--- src/rtl/uart_rx_fifo.sv ---
// uart_rx_fifo: parameterised UART receiver with a receive FIFO.
//   Serial frames on rx (start, DATA_BITS data LSB first, optional parity,
//   STOP_BITS stop bits) are sampled mid-bit. Good characters are pushed
//   into a FIFO. Bad characters set sticky error flags instead.
// Ports:
//   clk, rst        clock, synchronous active-high reset
//   bc              bit period minus one, in clk cycles (>= 3)
//   rx              asynchronous serial input, idle high
//   rd_vld/rd_data  FIFO head; popped when rd_vld & rd_rdy
//   rd_rdy          consumer ready
//   count, full     FIFO occupancy
//   term_hit        one-cycle pulse when a good TERM_CHAR is received
//   frame_err, parity_err, overrun  sticky flags, cleared by err_clr
module uart_rx_fifo #(
  parameter int          DATA_BITS  = 8,
  parameter int          PARITY     = 0,
  parameter int          STOP_BITS  = 1,
  parameter int          FIFO_DEPTH = 8,
  parameter int          TERM_EN    = 1,
  parameter logic [7:0]  TERM_CHAR  = 8'h10,
  localparam int         CW         = $clog2(FIFO_DEPTH + 1)
) (
  input  logic                 clk,
  input  logic                 rst,
  input  logic [15:0]          bc,
  input  logic                 rx,
  output logic                 rd_vld,
  output logic [DATA_BITS-1:0] rd_data,
  input  logic                 rd_rdy,
  output logic [CW-1:0]        count,
  output logic                 full,
  output logic                 term_hit,
  output logic                 frame_err,
  output logic                 parity_err,
  output logic                 overrun,
  input  logic                 err_clr
);
  localparam int AW = $clog2(FIFO_DEPTH);

  typedef enum logic [2:0] {IDLE, START, DATA, PAR, STOP, BRK} state_t;

  // ---------------------------------------------------------------
  // Synchroniser plus one extra flop for falling-edge detection
  // ---------------------------------------------------------------
  logic rx_meta, rxs, rxs_d;

  always_ff @(posedge clk) begin
    if (rst) begin
      rx_meta <= 1'b1;
      rxs     <= 1'b1;
      rxs_d   <= 1'b1;
    end else begin
      rx_meta <= rx;
      rxs     <= rx_meta;
      rxs_d   <= rxs;
    end
  end

  // (bc+1)>>1 without a 17-bit intermediate
  logic [15:0] p_half;
  assign p_half = (bc >> 1) + {15'd0, bc[0]};

  // ---------------------------------------------------------------
  // Receive FSM
  // ---------------------------------------------------------------
  state_t               state_q, state_d;
  logic [15:0]          cnt_q, cnt_d;
  logic [2:0]           bit_q, bit_d;
  logic [DATA_BITS-1:0] sh_q, sh_d;
  logic                 bpar_q, bpar_d;
  logic                 bfrm_q, bfrm_d;
  logic                 push_d, term_d, fe_set, pe_set;
  logic                 push_q;
  logic                 tick, frm;

  assign tick = (cnt_q == 16'd0);

  always_comb begin
    state_d = state_q;
    cnt_d   = cnt_q;
    bit_d   = bit_q;
    sh_d    = sh_q;
    bpar_d  = bpar_q;
    bfrm_d  = bfrm_q;
    push_d  = 1'b0;
    term_d  = 1'b0;
    fe_set  = 1'b0;
    pe_set  = 1'b0;
    frm     = bfrm_q | ~rxs;
    // every timed state counts down and reloads a full period at expiry
    if (state_q != IDLE && state_q != BRK) begin
      cnt_d = tick ? bc : cnt_q - 16'd1;
    end
    case (state_q)
      IDLE: begin
        if (rxs_d && !rxs) begin
          state_d = START;
          cnt_d   = p_half;
          bit_d   = 3'd0;
          bpar_d  = 1'b0;
          bfrm_d  = 1'b0;
        end
      end
      START: begin
        if (tick) state_d = rxs ? IDLE : DATA;  // high at mid-start = glitch
      end
      DATA: begin
        if (tick) begin
          sh_d = {rxs, sh_q[DATA_BITS-1:1]};
          if (bit_q == 3'(DATA_BITS - 1)) begin
            bit_d   = 3'd0;
            state_d = (PARITY != 0) ? PAR : STOP;
          end else begin
            bit_d = bit_q + 3'd1;
          end
        end
      end
      PAR: begin
        if (tick) begin
          // xor over data+parity must be 0 for even, 1 for odd
          bpar_d  = (^sh_q) ^ rxs ^ (PARITY == 2);
          state_d = STOP;
        end
      end
      STOP: begin
        if (tick) begin
          bfrm_d = frm;
          if (bit_q == 3'(STOP_BITS - 1)) begin
            state_d = IDLE;
            if (frm) begin
              fe_set = 1'b1;
              if (sh_q == '0) state_d = BRK;  // line held low: break
            end else if (bpar_q) begin
              pe_set = 1'b1;
            end else begin
              push_d = 1'b1;
              term_d = (TERM_EN != 0) && (sh_q == TERM_CHAR[DATA_BITS-1:0]);
            end
          end else begin
            bit_d = bit_q + 3'd1;
          end
        end
      end
      BRK: begin
        if (rxs) state_d = IDLE;
      end
      default: state_d = IDLE;
    endcase
  end

  always_ff @(posedge clk) begin
    if (rst) begin
      state_q  <= IDLE;
      cnt_q    <= '0;
      bit_q    <= '0;
      sh_q     <= '0;
      bpar_q   <= 1'b0;
      bfrm_q   <= 1'b0;
      push_q   <= 1'b0;
      term_hit <= 1'b0;
    end else begin
      state_q  <= state_d;
      cnt_q    <= cnt_d;
      bit_q    <= bit_d;
      sh_q     <= sh_d;
      bpar_q   <= bpar_d;
      bfrm_q   <= bfrm_d;
      push_q   <= push_d;
      term_hit <= term_d;
    end
  end

  // ---------------------------------------------------------------
  // Receive FIFO. sh_q still holds the character during the push
  // cycle: the next DATA sample is at least a bit period away.
  // ---------------------------------------------------------------
  logic [DATA_BITS-1:0] mem [FIFO_DEPTH];
  logic [AW-1:0]        wr_ptr, rd_ptr;
  logic                 do_push, do_pop, ov_set;

  assign rd_vld  = (count != '0);
  assign full    = (count == CW'(FIFO_DEPTH));
  assign rd_data = mem[rd_ptr];
  assign do_pop  = rd_vld & rd_rdy;
  // a same-cycle pop frees the slot a full FIFO needs
  assign do_push = push_q & (~full | do_pop);
  assign ov_set  = push_q & full & ~do_pop;

  always_ff @(posedge clk) begin
    if (rst) begin
      for (int i = 0; i < FIFO_DEPTH; i++) mem[i] <= '0;
      wr_ptr     <= '0;
      rd_ptr     <= '0;
      count      <= '0;
      frame_err  <= 1'b0;
      parity_err <= 1'b0;
      overrun    <= 1'b0;
    end else begin
      if (do_push) begin
        mem[wr_ptr] <= sh_q;
        wr_ptr      <= wr_ptr + AW'(1);
      end
      if (do_pop) rd_ptr <= rd_ptr + AW'(1);
      case ({do_push, do_pop})
        2'b10:   count <= count + CW'(1);
        2'b01:   count <= count - CW'(1);
        default: count <= count;
      endcase
      // a new error in the clear cycle wins
      frame_err  <= fe_set | (frame_err  & ~err_clr);
      parity_err <= pe_set | (parity_err & ~err_clr);
      overrun    <= ov_set | (overrun    & ~err_clr);
    end
  end
endmodule
--- config.mk ---
export PLATFORM = ihp-sg13g2
export DESIGN_NAME = uart_rx_fifo
export DESIGN_NICKNAME = d
export VERILOG_FILES = /design/src/rtl/uart_rx_fifo.sv
export SDC_FILE = /design/constraint.sdc
export NUM_CORES = 1
export LEC_CHECK = 0
export ABC_AREA = 1
export ABC_CLOCK_PERIOD_IN_PS = 2600
export BUFFER_PORTS_ARGS = -buffer_cell sg13g2_buf_4
export CELL_PAD_IN_SITES_DETAIL_PLACEMENT = 2
export CELL_PAD_IN_SITES_GLOBAL_PLACEMENT = 2
export CORE_MARGIN = 22
export CORE_UTILIZATION = 39
export DETAILED_ROUTE_END_ITERATION = 6
export PLACE_DENSITY_LB_ADDON = 0.1
export SLEW_MARGIN = 15
export SYNTH_ARGS = -nofsm -noshare
export SYNTH_HDL_FRONTEND = slang
export SYNTH_SLANG_ARGS = --single-unit
--- constraint.sdc ---
create_clock -name clk -period 2.6 [get_ports clk]
set_clock_uncertainty 0.1 [all_clocks]
set_input_delay 0.78 -clock clk [delete_from_list [all_inputs] [get_ports clk]]
set_output_delay 0.78 -clock clk [all_outputs]
set_load 0.03 [all_outputs]
Word level (Yosys, flattened, before mapping)
Memories as Yosys holds them, arrays and structs flattened. A register that Yosys moved wholly into a read port is not among the register bits.
Cells that the tools add are included.
{"block": "op_classes", "eq_ne": 20, "n_addsub": 7, "mux": 48, "bitwise": 20, "n_reduce_logical": 22}
{"cell": "two-way mux 16 bit", "n": 4}
{"cell": "two-way mux 3 bit", "n": 18}
{"cell": "two-way mux 1 bit", "n": 19}
{"cell": "!= test 2 bit (second input constant)", "n": 9}
{"cell": "one-hot mux 3 bit (6 select lines)", "n": 1}
{"cell": "adder 15 x 1 -> 16 bit", "n": 1}
{"cell": "zero test 16 bit", "n": 1}
{"cell": "subtractor 16 x 1 -> 16 bit (second input constant)", "n": 1}
{"cell": "adder 3 x 1 -> 3 bit (second input constant)", "n": 3}
{"cell": "== test 3 bit (second input constant)", "n": 3}
{"cell": "one-hot mux 3 bit (3 select lines)", "n": 1}
{"cell": "== test 8 x 5 -> 1 bit (second input constant)", "n": 1}
{"cell": "zero test 8 bit", "n": 1}
{"cell": "two-way mux 8 bit", "n": 1}
{"cell": "one-hot mux 4 bit (2 select lines)", "n": 1}
{"cell": "AND reduction 8 bit", "n": 1}
{"cell": "OR reduction 8 bit", "n": 1}
{"cell": "parity 8 bit", "n": 1}
{"cell": "AND 1 bit", "n": 7}
{"cell": "NOT 1 bit", "n": 7}
{"cell": "== test 3 x 2 -> 1 bit (second input constant)", "n": 2}
{"cell": "zero test 3 bit", "n": 2}
{"cell": "AND reduction 3 bit", "n": 2}
{"cell": "nonzero test 2 bit", "n": 3}
{"cell": "other kinds (19)", "n": 26}
{"block": "word_totals", "mem_count": 1, "ff_bits": 50, "ramBits": 64, "inputBits": 21, "word_cells": 135, "output_inout_bits": 18}
{"memory": "mem", "words": 8, "width": 8, "read_ports": 1, "rd_ports_with_merged_regs": 1, "write_ports": 8, "line_no": "177", "source": "logic [DATA_BITS-1:0] mem [FIFO_DEPTH];"}

Depth between registers and ports, before layout
Gate-level depths: netlist of the first run.
{"block": "logic_depth", "depth_word": 9, "mapped_depth": 14, "mapped_depth_nobuf": 13}

Worst setup path after synthesis of the first run
Ideal clock, no wire load.
{"block": "synth_path", "path_kind": "input to register", "startpoint": "in bc[2]", "endpoint": "reg cnt_q[15]", "setup_time_ns": 0.126, "path_slack_ns": 0.176, "n_path_buf": 0, "path_stages": 12, "arrival_time_ns": 2.198, "required_ns": 2.374, "cell_sequence": "nand3_1 nor3_1 nand3_1 nor2_1 nand3_1 nand2b_1 nor2_1 nand2_1 nor2_1 nand4_1 and2_1 a21oi_1"}
{"block": "synth_between", "elab_chain_len": 3}
{"element": "start, declared", "line_no": "25", "source": "input logic [15:0] bc,"}
{"element": "adder 15 x 1 -> 16 bit", "line_no": "61", "source": "assign p_half = (bc >> 1) + {15'd0, bc[0]};"}
{"element": "two-way mux 16 bit", "line_no": "96", "source": "if (rxs_d && !rxs) begin"}
{"element": "two-way mux 16 bit", "line_no": "94", "source": "case (state_q)"}
{"element": "end signal, assigned", "line_no": "163", "source": "cnt_q <= cnt_d;"}
{"element": "end, declared", "line_no": "67", "source": "logic [15:0] cnt_q, cnt_d;"}
Every way passes these cells.
A chain may end at the register's enable or synchronous reset.

==> flow_summary_export.csv, run 1 <==
group,metric,value,unit
run_status,status,"complete, but fails checks",
run_status,violations,"fanout limit",
floorplan,die-area,46100,um2
clock_network,cts_tree,"built",
floorplan,dieHeight,215,um
grt,grt_max_degree,17,
grt,grt_pass1_vias,6445,
sta,tightest_slew,0.549,ns
critical_path,worst-path-max-fanout,8,
clock_network,ctsRootBufferMaster,"buf_8",
sta,drv_fanout,1,
floorplan,rows,44,
logic_synthesis,syn_inst,800,
place,routabilityCongestion,0.506,
floorplan,ioPinCount,39,
power_and_ir_drop,leakagePower,921,nW
final_layout,areaGrowthSynthToFinish,26.9,%
floorplan,tapCellCount,0,
sta,drv_slew,0,
logic_synthesis,synth_seq_cells,117,
clock_network,clk_path_buf_depth,3,
sta,setup_violations,0,
critical_path,r2r_start,"cnt_q[0]",
hold_path,worstHoldStart,"rx_meta",
sta,fmax,418,MHz
final_layout,final_nets,1041,
power_and_ir_drop,power_density,453,nW/um2
job,cap_violations,0,
logic_synthesis,synth_area,11400,um2
clock_network,cts_hold_buf,0,
routing,antenna_left,0,
hold_path,min_path_type,"flip-flop to flip-flop",
critical_path,critPathKind,"flip-flop to output port",
floorplan,dieWidth,215,um
routing,drt-initial-drc-count,222,
floorplan,start_util,0.401,
clock_network,htree_num_levels,5,
routing,vias,5750,
sta,tns,0,ns
final_layout,multi_input_area,4730,um2
sta,fin_crit,2.39,ns
routing,drtPass1Iterations,4,
logic_synthesis,synth_commonest_cells,"o21ai_1, nand2_1, dfrbpq_1",
logic_synthesis,syn-mean-instance-area,14.2,um2
routing,via_per_inst,5.59,
critical_path,r2r_setup_slack,0.21,ns
routing,wl_per_cell,26.1,um
clock_network,clkTransAtPathRegs,0.02,ns
place,dp_hpwl,20.4,mm
routing,drt_drc_violations_left,0,
critical_path,arrival,1.51,ns
grt,grt_pass1_wl,43.0,mm
final_layout,nFillCells,1862,
critical_path,critPathCapture,"rd_data[6]",
place,pre_cts_ws,0.0199,ns
place,dp.cells,964,
logic_synthesis,ys_top_cells_by_area,"dfrbpq_1, o21ai_1, nand2_1",
place,portBuffers,38,
final_layout,antenna_cells,0,
critical_path,rr_worst_depth,14,
place,placed_area,12800,um2
final_layout,drive_above_1_share,0.0972,
sta,finalCritPeriodShare,0.920,
grt,grt-ovfl-total,0,
critical_path,worstReg2RegEnd,"bit_q[0]",
logic_synthesis,synthFlopType,"dfrbpq_1",
critical_path,critPathLaunchType,"flip-flop",
critical_path,end_kind,"output port",
logic_synthesis,yosysMostFrequentCell,"o21ai_1",
sta,hold_violations,0,
sta,rsz0062_at_grt,"false",
final_layout,design_area,14400,um2
logic_synthesis,ys_seq_area_frac,0.504,
sta,setup_slack,0.208,ns
clock_network,cts.sinks,117,
clock_network,cts_buffers,49,
final_layout,final_cells,1029,
floorplan,core_area,28300,um2
logic_synthesis,ys_types,27,
logic_synthesis,yosys_warnings,1,
logic_synthesis,synth_top_cell_by_area,"dfrbpq_1",
critical_path,crit_required,1.72,ns
sta,maxSlewHeadroom,0.781,
grt,track_usage,0.0808,
routing,wirelength,26.9,mm
sta,holdWs,0.170,ns
clock_network,clk_latency,0.37,ns
logic_synthesis,synth_top_area_frac,0.504,
power_and_ir_drop,ir_drop,12300,uV
grt,antenna_found_initial,0,
final_layout,seqCellArea,5730,um2
## cell families (layout without fill, tap and decap cells)
| family | after synthesis | in the layout | share of synthesized area |
|---|---|---|---|
| XOR/XNOR | 21 | 21 | 0.0268 |
| buffers and inverters | 149 | 262 | 0.0792 |
| flip-flops | 117 | 117 | 0.504 |
| AO/OA/AOI/OAI | 235 | 235 | 0.192 |
| AND/OR/NAND/NOR | 277 | 277 | 0.197 |
| other | 1 | 117 | 0.000639 |
## state kept, by name, indices dropped and copies added (netlist names), 3 cells and up, named ones only
signal   cells
cnt_q       16
mem         64
state_q      3
rd_ptr       3
count        4
sh_q         8
bit_q        3
wr_ptr       3
## layout make-up
type	instances	share of cell area
Clock buffer	49	0.104
Tie cell	117	0.0589
Sequential cell	117	0.397
Timing Repair Buffer	95	0.0675
Multi-Input combinational cell	533	0.328
Inverter	107	0.0404
Clock inverter	11	0.00415
## worst min-delay path by stage
| stage | endpoint | slack, ns | cells past startpoint |
|---|---|---|---|
| after detailed placement | rxs | 0.17 | 1 |
| after floorplan | push_q | 0.14 | 1 |
| final | rxs | 0.17 | 1 |
| after global placement | push_q | 0.16 | 1 |
| after CTS | rxs | 0.17 | 1 |
| after global routing | push_q | 0.19 | 1 |
## worst max-delay path, stage by stage, from the launching register on
cell      delay [ns]
dfrbpq_1        0.24
buf_1           0.21
buf_1           0.19
o21ai_1         0.09
a21oi_1         0.11
nor2b_1         0.07
a22oi_1         0.10
buf_4           0.14
## layer usage
metal	up-vias	wire length, um	global-route usage	part of all wire
Metal1	3045	-	-	-
Metal2	2673	16000	0.218	0.60
Metal5	-	0	0	0
Metal4	0	149	0	0.0055
Metal3	32	10700	0.117	0.40
## placed cells by master (no fill, tap or decap), drive strengths merged, types with 16 or more instances in the layout
| master | instances |
|---|---|
| nor2b | 16 |
| nand2b | 16 |
| nand3 | 19 |
| tiehi | 117 |
| nor2 | 58 |
| a21oi | 79 |
| nor3 | 33 |
| xnor2 | 18 |
| nand2 | 124 |
| buf | 144 |
| inv | 118 |
| dfrbpq | 117 |
| o21ai | 140 |
## power by group
group / internal (W) / switching, W
registers: 0.00266 / 0.000104
logic: 0.000435 / 0.000766
clock network: 0.00183 / 0.000743
## stage by stage
step | util | power, W
2_1_floorplan | - | 0.00357
6_report | 0.509 | 0.00654
3_3_place_gp | 0.452 | 0.00387
3_5_place_dp | 0.452 | 0.00395
5_1_grt | 0.509 | 0.00682
4_1_cts | 0.508 | 0.00655
## timing repair
action,in CTS,in global routing
gates resized for setup,0,0
setup buffers,2,3
pin swaps,1,3
endpoints found under the setup margin,1,27
No activity file was read; power rests on OpenSTA's default activity.
==> run 2: changes to the inputs <==
--- a/config.mk
+++ b/config.mk
@@ -8,10 +8,10 @@
 export ABC_AREA = 1
 export ABC_CLOCK_PERIOD_IN_PS = 2600
 export BUFFER_PORTS_ARGS = -buffer_cell sg13g2_buf_4
-export CELL_PAD_IN_SITES_DETAIL_PLACEMENT = 2
-export CELL_PAD_IN_SITES_GLOBAL_PLACEMENT = 2
+export CELL_PAD_IN_SITES_DETAIL_PLACEMENT = 0
+export CELL_PAD_IN_SITES_GLOBAL_PLACEMENT = 1
 export CORE_MARGIN = 22
-export CORE_UTILIZATION = 39
+export CORE_UTILIZATION = 45
 export DETAILED_ROUTE_END_ITERATION = 6
 export PLACE_DENSITY_LB_ADDON = 0.1
 export SLEW_MARGIN = 15
==> constraint.sdc (replaced) <==
create_clock -name clk -period 2.6 [get_ports clk]
set_clock_uncertainty 0.1 [all_clocks]
set_input_delay 0.78 -clock clk [delete_from_list [all_inputs] [get_ports clk]]
set_output_delay 0.78 -clock clk [all_outputs]
set_load 0.02 [all_outputs]
==> flow_summary_export.csv, run 2 (synthesis results as in run 1) <==
group,metric,value,unit
run_status,status,"complete, but fails checks",
run_status,violations,"fanout limit",
floorplan,dieWidth,203,um
routing,wl_per_cell,21.8,um
clock_network,clk_latency,0.37,ns
routing,vias,5747,
place,portBuffers,38,
sta,drv_fanout,1,
final_layout,drive_above_1_share,0.0996,
power_and_ir_drop,power_density,446,nW/um2
routing,via_per_inst,5.61,
floorplan,tapCellCount,0,
grt,grt-ovfl-total,0,
floorplan,start_util,0.463,
routing,drt_drc_violations_left,0,
final_layout,utilization,0.586,
final_layout,layout_common_cells,"o21ai_1, nand2_1, inv_1",
sta,tns,0,ns
grt,track_usage,0.0733,
job,cap_violations,0,
clock_network,htree_num_levels,5,
critical_path,critPathKind,"flip-flop to flip-flop",
clock_network,post-cts-setup-buffer-count,0,
sta,fin_crit,2.42,ns
power_and_ir_drop,ir_drop,11800,uV
critical_path,end_kind,"flip-flop",
place,routabilityCongestion,0.513,
sta,drv_slew,0,
final_layout,areaGrowthSynthToFinish,26.6,%
final_layout,nFillCells,1335,
critical_path,arrival,2.56,ns
critical_path,cp_slowest_cell,"nand3_1",
critical_path,crit_top_cell,"nand3_1",
critical_path,critPathLaunchType,"flip-flop",
grt,top_usage_layer,"Metal2",
final_layout,largest_reg_flops,64,
routing,drtPass1Iterations,4,
final_layout,antenna_cells,0,
sta,setup_violations,0,
power_and_ir_drop,leakagePower,718,nW
floorplan,ioPinCount,39,
critical_path,max_stage_delay,0.21,ns
critical_path,cp.buffers_inverters,1,
final_layout,top_register,"mem",
floorplan,dieHeight,203,um
final_layout,largestRegisters,"mem (64), cnt_q (16), sh_q (8)",
clock_network,cts.sinks,117,
place,dp_hpwl,16.8,mm
floorplan,rows,41,
clock_network,post_cts_resized,0,
clock_network,cts_tree,"built",
final_layout,mostFrequentLayoutCell,"o21ai_1",
clock_network,ctsRootBufferMaster,"buf_8",
power_and_ir_drop,power,0.00642,W
clock_network,clk_path_buf_depth,3,
sta,maxSlewHeadroom,0.787,
floorplan,core_area,24500,um2
sta,finalCritPeriodShare,0.930,
routing,antenna_left,0,
sta,tightest_slew,0.534,ns
sta,hold_violations,0,
hold_path,min_path_type,"flip-flop to flip-flop",
clock_network,cts_hold_buf,0,
grt,grt_pass1_vias,5889,
clock_network,clkTransAtPathRegs,0.02,ns
sta,fmax,414,MHz
grt,metal4_usage,0,
routing,drt-initial-drc-count,269,
grt,metal3_usage,0.118,
grt,antenna_found_initial,0,
critical_path,cp_top_family,"simple AND/OR/NAND/NOR gates",
grt,grt_pass1_wl,35.7,mm
critical_path,worst-path-max-fanout,6,
critical_path,crit_required,2.74,ns
critical_path,cp_cell_sequence,"nor2_2 -> nand3_1 -> nor3_2 -> nand3_1 -> nor3_2 -> nand3_1 -> nor3_1 -> nand3_1 -> buf_1 -> a21oi_2 -> nand2_1 -> nand2_1 -> nor2b_1",
floorplan,die-area,41200,um2
grt,gr-usage-metal2,0.182,
grt,grt_max_degree,17,
clock_network,cts_buffers,49,
final_layout,final_nets,1036,
routing,wirelength,22.3,mm
[run 2: cell types whose count changed in the layout (fill, tap and decap cells not counted)]
| cell | before | now |
|---|---|---|
| buf_1 | 55 | 48 |
| buf_2 | 1 | 4 |
| buf_4 | 39 | 38 |
[run 2: cell type report]
cell class	count	area [um2]	area share
clock buffer	49	1500	0.105
clock inverter	11	59.9	0.00416
inverter	107	582	0.0405
multi-input combinational	533	4730	0.328
sequential	117	5730	0.398
tie	117	849	0.0590
timing repair buffer	90	936	0.0651
[run 2: where the power goes]
group,switching [W],internal (W),total [W]
clock,0.000724,0.00183,0.00256
sequential,0.0000954,0.00266,0.00276
combinational,0.000679,0.000428,0.00111
total,0.00150,0.00492,0.00642
[run 2: final timing paths]
check,slack (ns),cells after the start,startpoint,end
setup / recovery,0.18,13,cnt_q[0],bit_q[2]
hold / removal,0.16,1,bpar_q,term_hit
setup reg to reg,0.18,13,cnt_q[0],bit_q[2]
hold reg to reg,0.16,1,bpar_q,term_hit
[run 2: through the flow]
step	setup slack (ns)	cell area [um2]	hold slack, ns	std cells
5_1_grt	-0.0254	14400	0.172	1024
6_report	0.182	14400	0.161	1024
3_5_place_dp	0.0655	12800	0.158	958
3_3_place_gp	0.124	12800	0.160	958
4_1_cts	0.139	14300	0.164	1018
2_1_floorplan	0.176	12200	0.145	916
[run 2: layer usage]
metal / vias to the layer above / share of wire / wire length, um
Metal1: 3033 / - / -
Metal2: 2599 / 0.54 / 11900
Metal3: 115 / 0.44 / 9760
Metal4: 0 / 0.026 / 587
Metal5: - / 0 / 0
==> run 3: changes to the inputs <==
--- a/config.mk
+++ b/config.mk
@@ -8,7 +8,7 @@
 export ABC_AREA = 1
 export ABC_CLOCK_PERIOD_IN_PS = 2600
 export BUFFER_PORTS_ARGS = -buffer_cell sg13g2_buf_4
-export CELL_PAD_IN_SITES_DETAIL_PLACEMENT = 0
+export CELL_PAD_IN_SITES_DETAIL_PLACEMENT = 1
 export CELL_PAD_IN_SITES_GLOBAL_PLACEMENT = 1
 export CORE_MARGIN = 22
 export CORE_UTILIZATION = 45
==> flow_summary_export.csv, run 3 (synthesis results as in run 1) <==
group,metric,value,unit
run_status,status,"complete, but fails checks",
run_status,violations,"fanout limit",
power_and_ir_drop,ir_drop,5620,uV
final_layout,largestRegisters,"mem (64), cnt_q (16), sh_q (8)",
grt,grt-ovfl-total,0,
clock_network,cts_hold_buf,0,
critical_path,crit_required,1.72,ns
sta,tns,0,ns
floorplan,core_area,24500,um2
routing,vias,5794,
place,routabilityCongestion,0.513,
place,dp_hpwl,18.9,mm
critical_path,cp_top_family,"buffers and inverters",
floorplan,dieHeight,203,um
clock_network,post-cts-setup-buffer-count,0,
clock_network,clk_path_buf_depth,3,
hold_path,hold_path_depth,1,
clock_network,htree_num_levels,5,
final_layout,top_register,"mem",
routing,drt-initial-drc-count,291,
sta,fin_crit,2.43,ns
routing,via_per_inst,5.67,
clock_network,cts_buffers,49,
floorplan,die-area,41200,um2
critical_path,arrival,1.55,ns
floorplan,tapCellCount,0,
sta,setup_violations,0,
sta,drv_fanout,1,
floorplan,start_util,0.463,
routing,wirelength,25.0,mm
critical_path,rr_worst_depth,14,
power_and_ir_drop,leakagePower,601,nW
clock_network,post_cts_resized,0,
sta,hold_violations,0,
floorplan,ioPinCount,39,
critical_path,cp.depth,7,
clock_network,clkTransAtPathRegs,0.02,ns
floorplan,dieWidth,203,um
final_layout,nFillCells,1741,
final_layout,layout_common_cells,"o21ai_1, nand2_1, inv_1",
final_layout,final_cells,1021,
place,portBuffers,38,
critical_path,cp_cell_sequence,"buf_2 -> buf_1 -> o21ai_1 -> a21oi_1 -> nor2b_1 -> a22oi_1 -> buf_4",
sta,drv_slew,0,
sta,holdWs,0.170,ns
final_layout,largest_reg_flops,64,
final_layout,antenna_cells,0,
final_layout,final_nets,1033,
clock_network,cts_tree,"built",
power_and_ir_drop,power,0.00646,W
floorplan,rows,41,
critical_path,end_kind,"output port",
sta,fmax,411,MHz
grt,grt_pass1_wl,39.3,mm
grt,track_usage,0.0810,
routing,wl_per_cell,24.4,um
place,dp.cells,958,
critical_path,critPathLaunchType,"flip-flop",
hold_path,min_path_type,"flip-flop to flip-flop",
routing,drtPass1Iterations,4,
critical_path,cp_slowest_cell,"dfrbpq_1",
final_layout,drive_above_1_share,0.101,
routing,drt_drc_violations_left,0,
sta,tightest_slew,0.539,ns
sta,rsz0062_at_grt,"false",
sta,maxSlewHeadroom,0.785,
final_layout,mostFrequentLayoutCell,"o21ai_1",
clock_network,clk_latency,0.37,ns
critical_path,critPathKind,"flip-flop to output port",
power_and_ir_drop,power_density,449,nW/um2
grt,grt_pass1_vias,6078,
final_layout,areaGrowthSynthToFinish,26.5,%
clock_network,cts.sinks,117,
job,cap_violations,0,
sta,finalCritPeriodShare,0.936,
critical_path,cp.buffers_inverters,3,
grt,grt_max_degree,17,
clock_network,ctsRootBufferMaster,"buf_8",
routing,antenna_left,0,
critical_path,worst-path-max-fanout,8,
grt,antenna_found_initial,0,
critical_path,max_stage_delay,0.26,ns
## run 3: changes by cell type in the layout (fill, tap and decap cells not counted)
cell,delta
buf_4,+1
buf_1,-4
## run 3: metal layers
metal	track usage	up-vias	share of wire	wire [um]
Metal1	-	3031	-	-
Metal2	0.218	2658	0.57	14100
Metal3	0.116	105	0.41	10100
Metal4	0.00246	0	0.028	689
Metal5	0	-	0	0
## run 3: per-stage QoR
step / area [um2] / util / setup slack, ns
6_report: 14400 / 0.586 / 0.167
4_1_cts: 14300 / 0.584 / 0.0528
2_1_floorplan: 12200 / - / 0.176
5_1_grt: 14400 / 0.586 / 0.0461
3_5_place_dp: 12800 / 0.521 / 0.00479
3_3_place_gp: 12800 / 0.521 / 0.124
## run 3: final timing paths
kind | to | start | slack, ns
worst min register to register | rxs | rx_meta | 0.17
worst max register to register | cnt_q[3] | cnt_q[0] | 0.24
worst min-delay path | rxs | rx_meta | 0.17
worst max-delay path | rd_data[5] | flip-flop | 0.17
## run 3: layout make-up
type | instances | area, um2 | area share
tie | 117 | 849 | 0.0591
clock buffer | 49 | 1500 | 0.105
multi-input combinational | 533 | 4730 | 0.329
clock inverter | 11 | 59.9 | 0.00417
inverter | 107 | 582 | 0.0405
sequential | 117 | 5730 | 0.399
timing repair buffer | 87 | 922 | 0.0641
## run 3: report_power, final
part / internal (W) / switching, W
logic: 0.000430 / 0.000712
registers: 0.00266 / 0.0000978
clock network: 0.00183 / 0.000723
total: 0.00492 / 0.00153
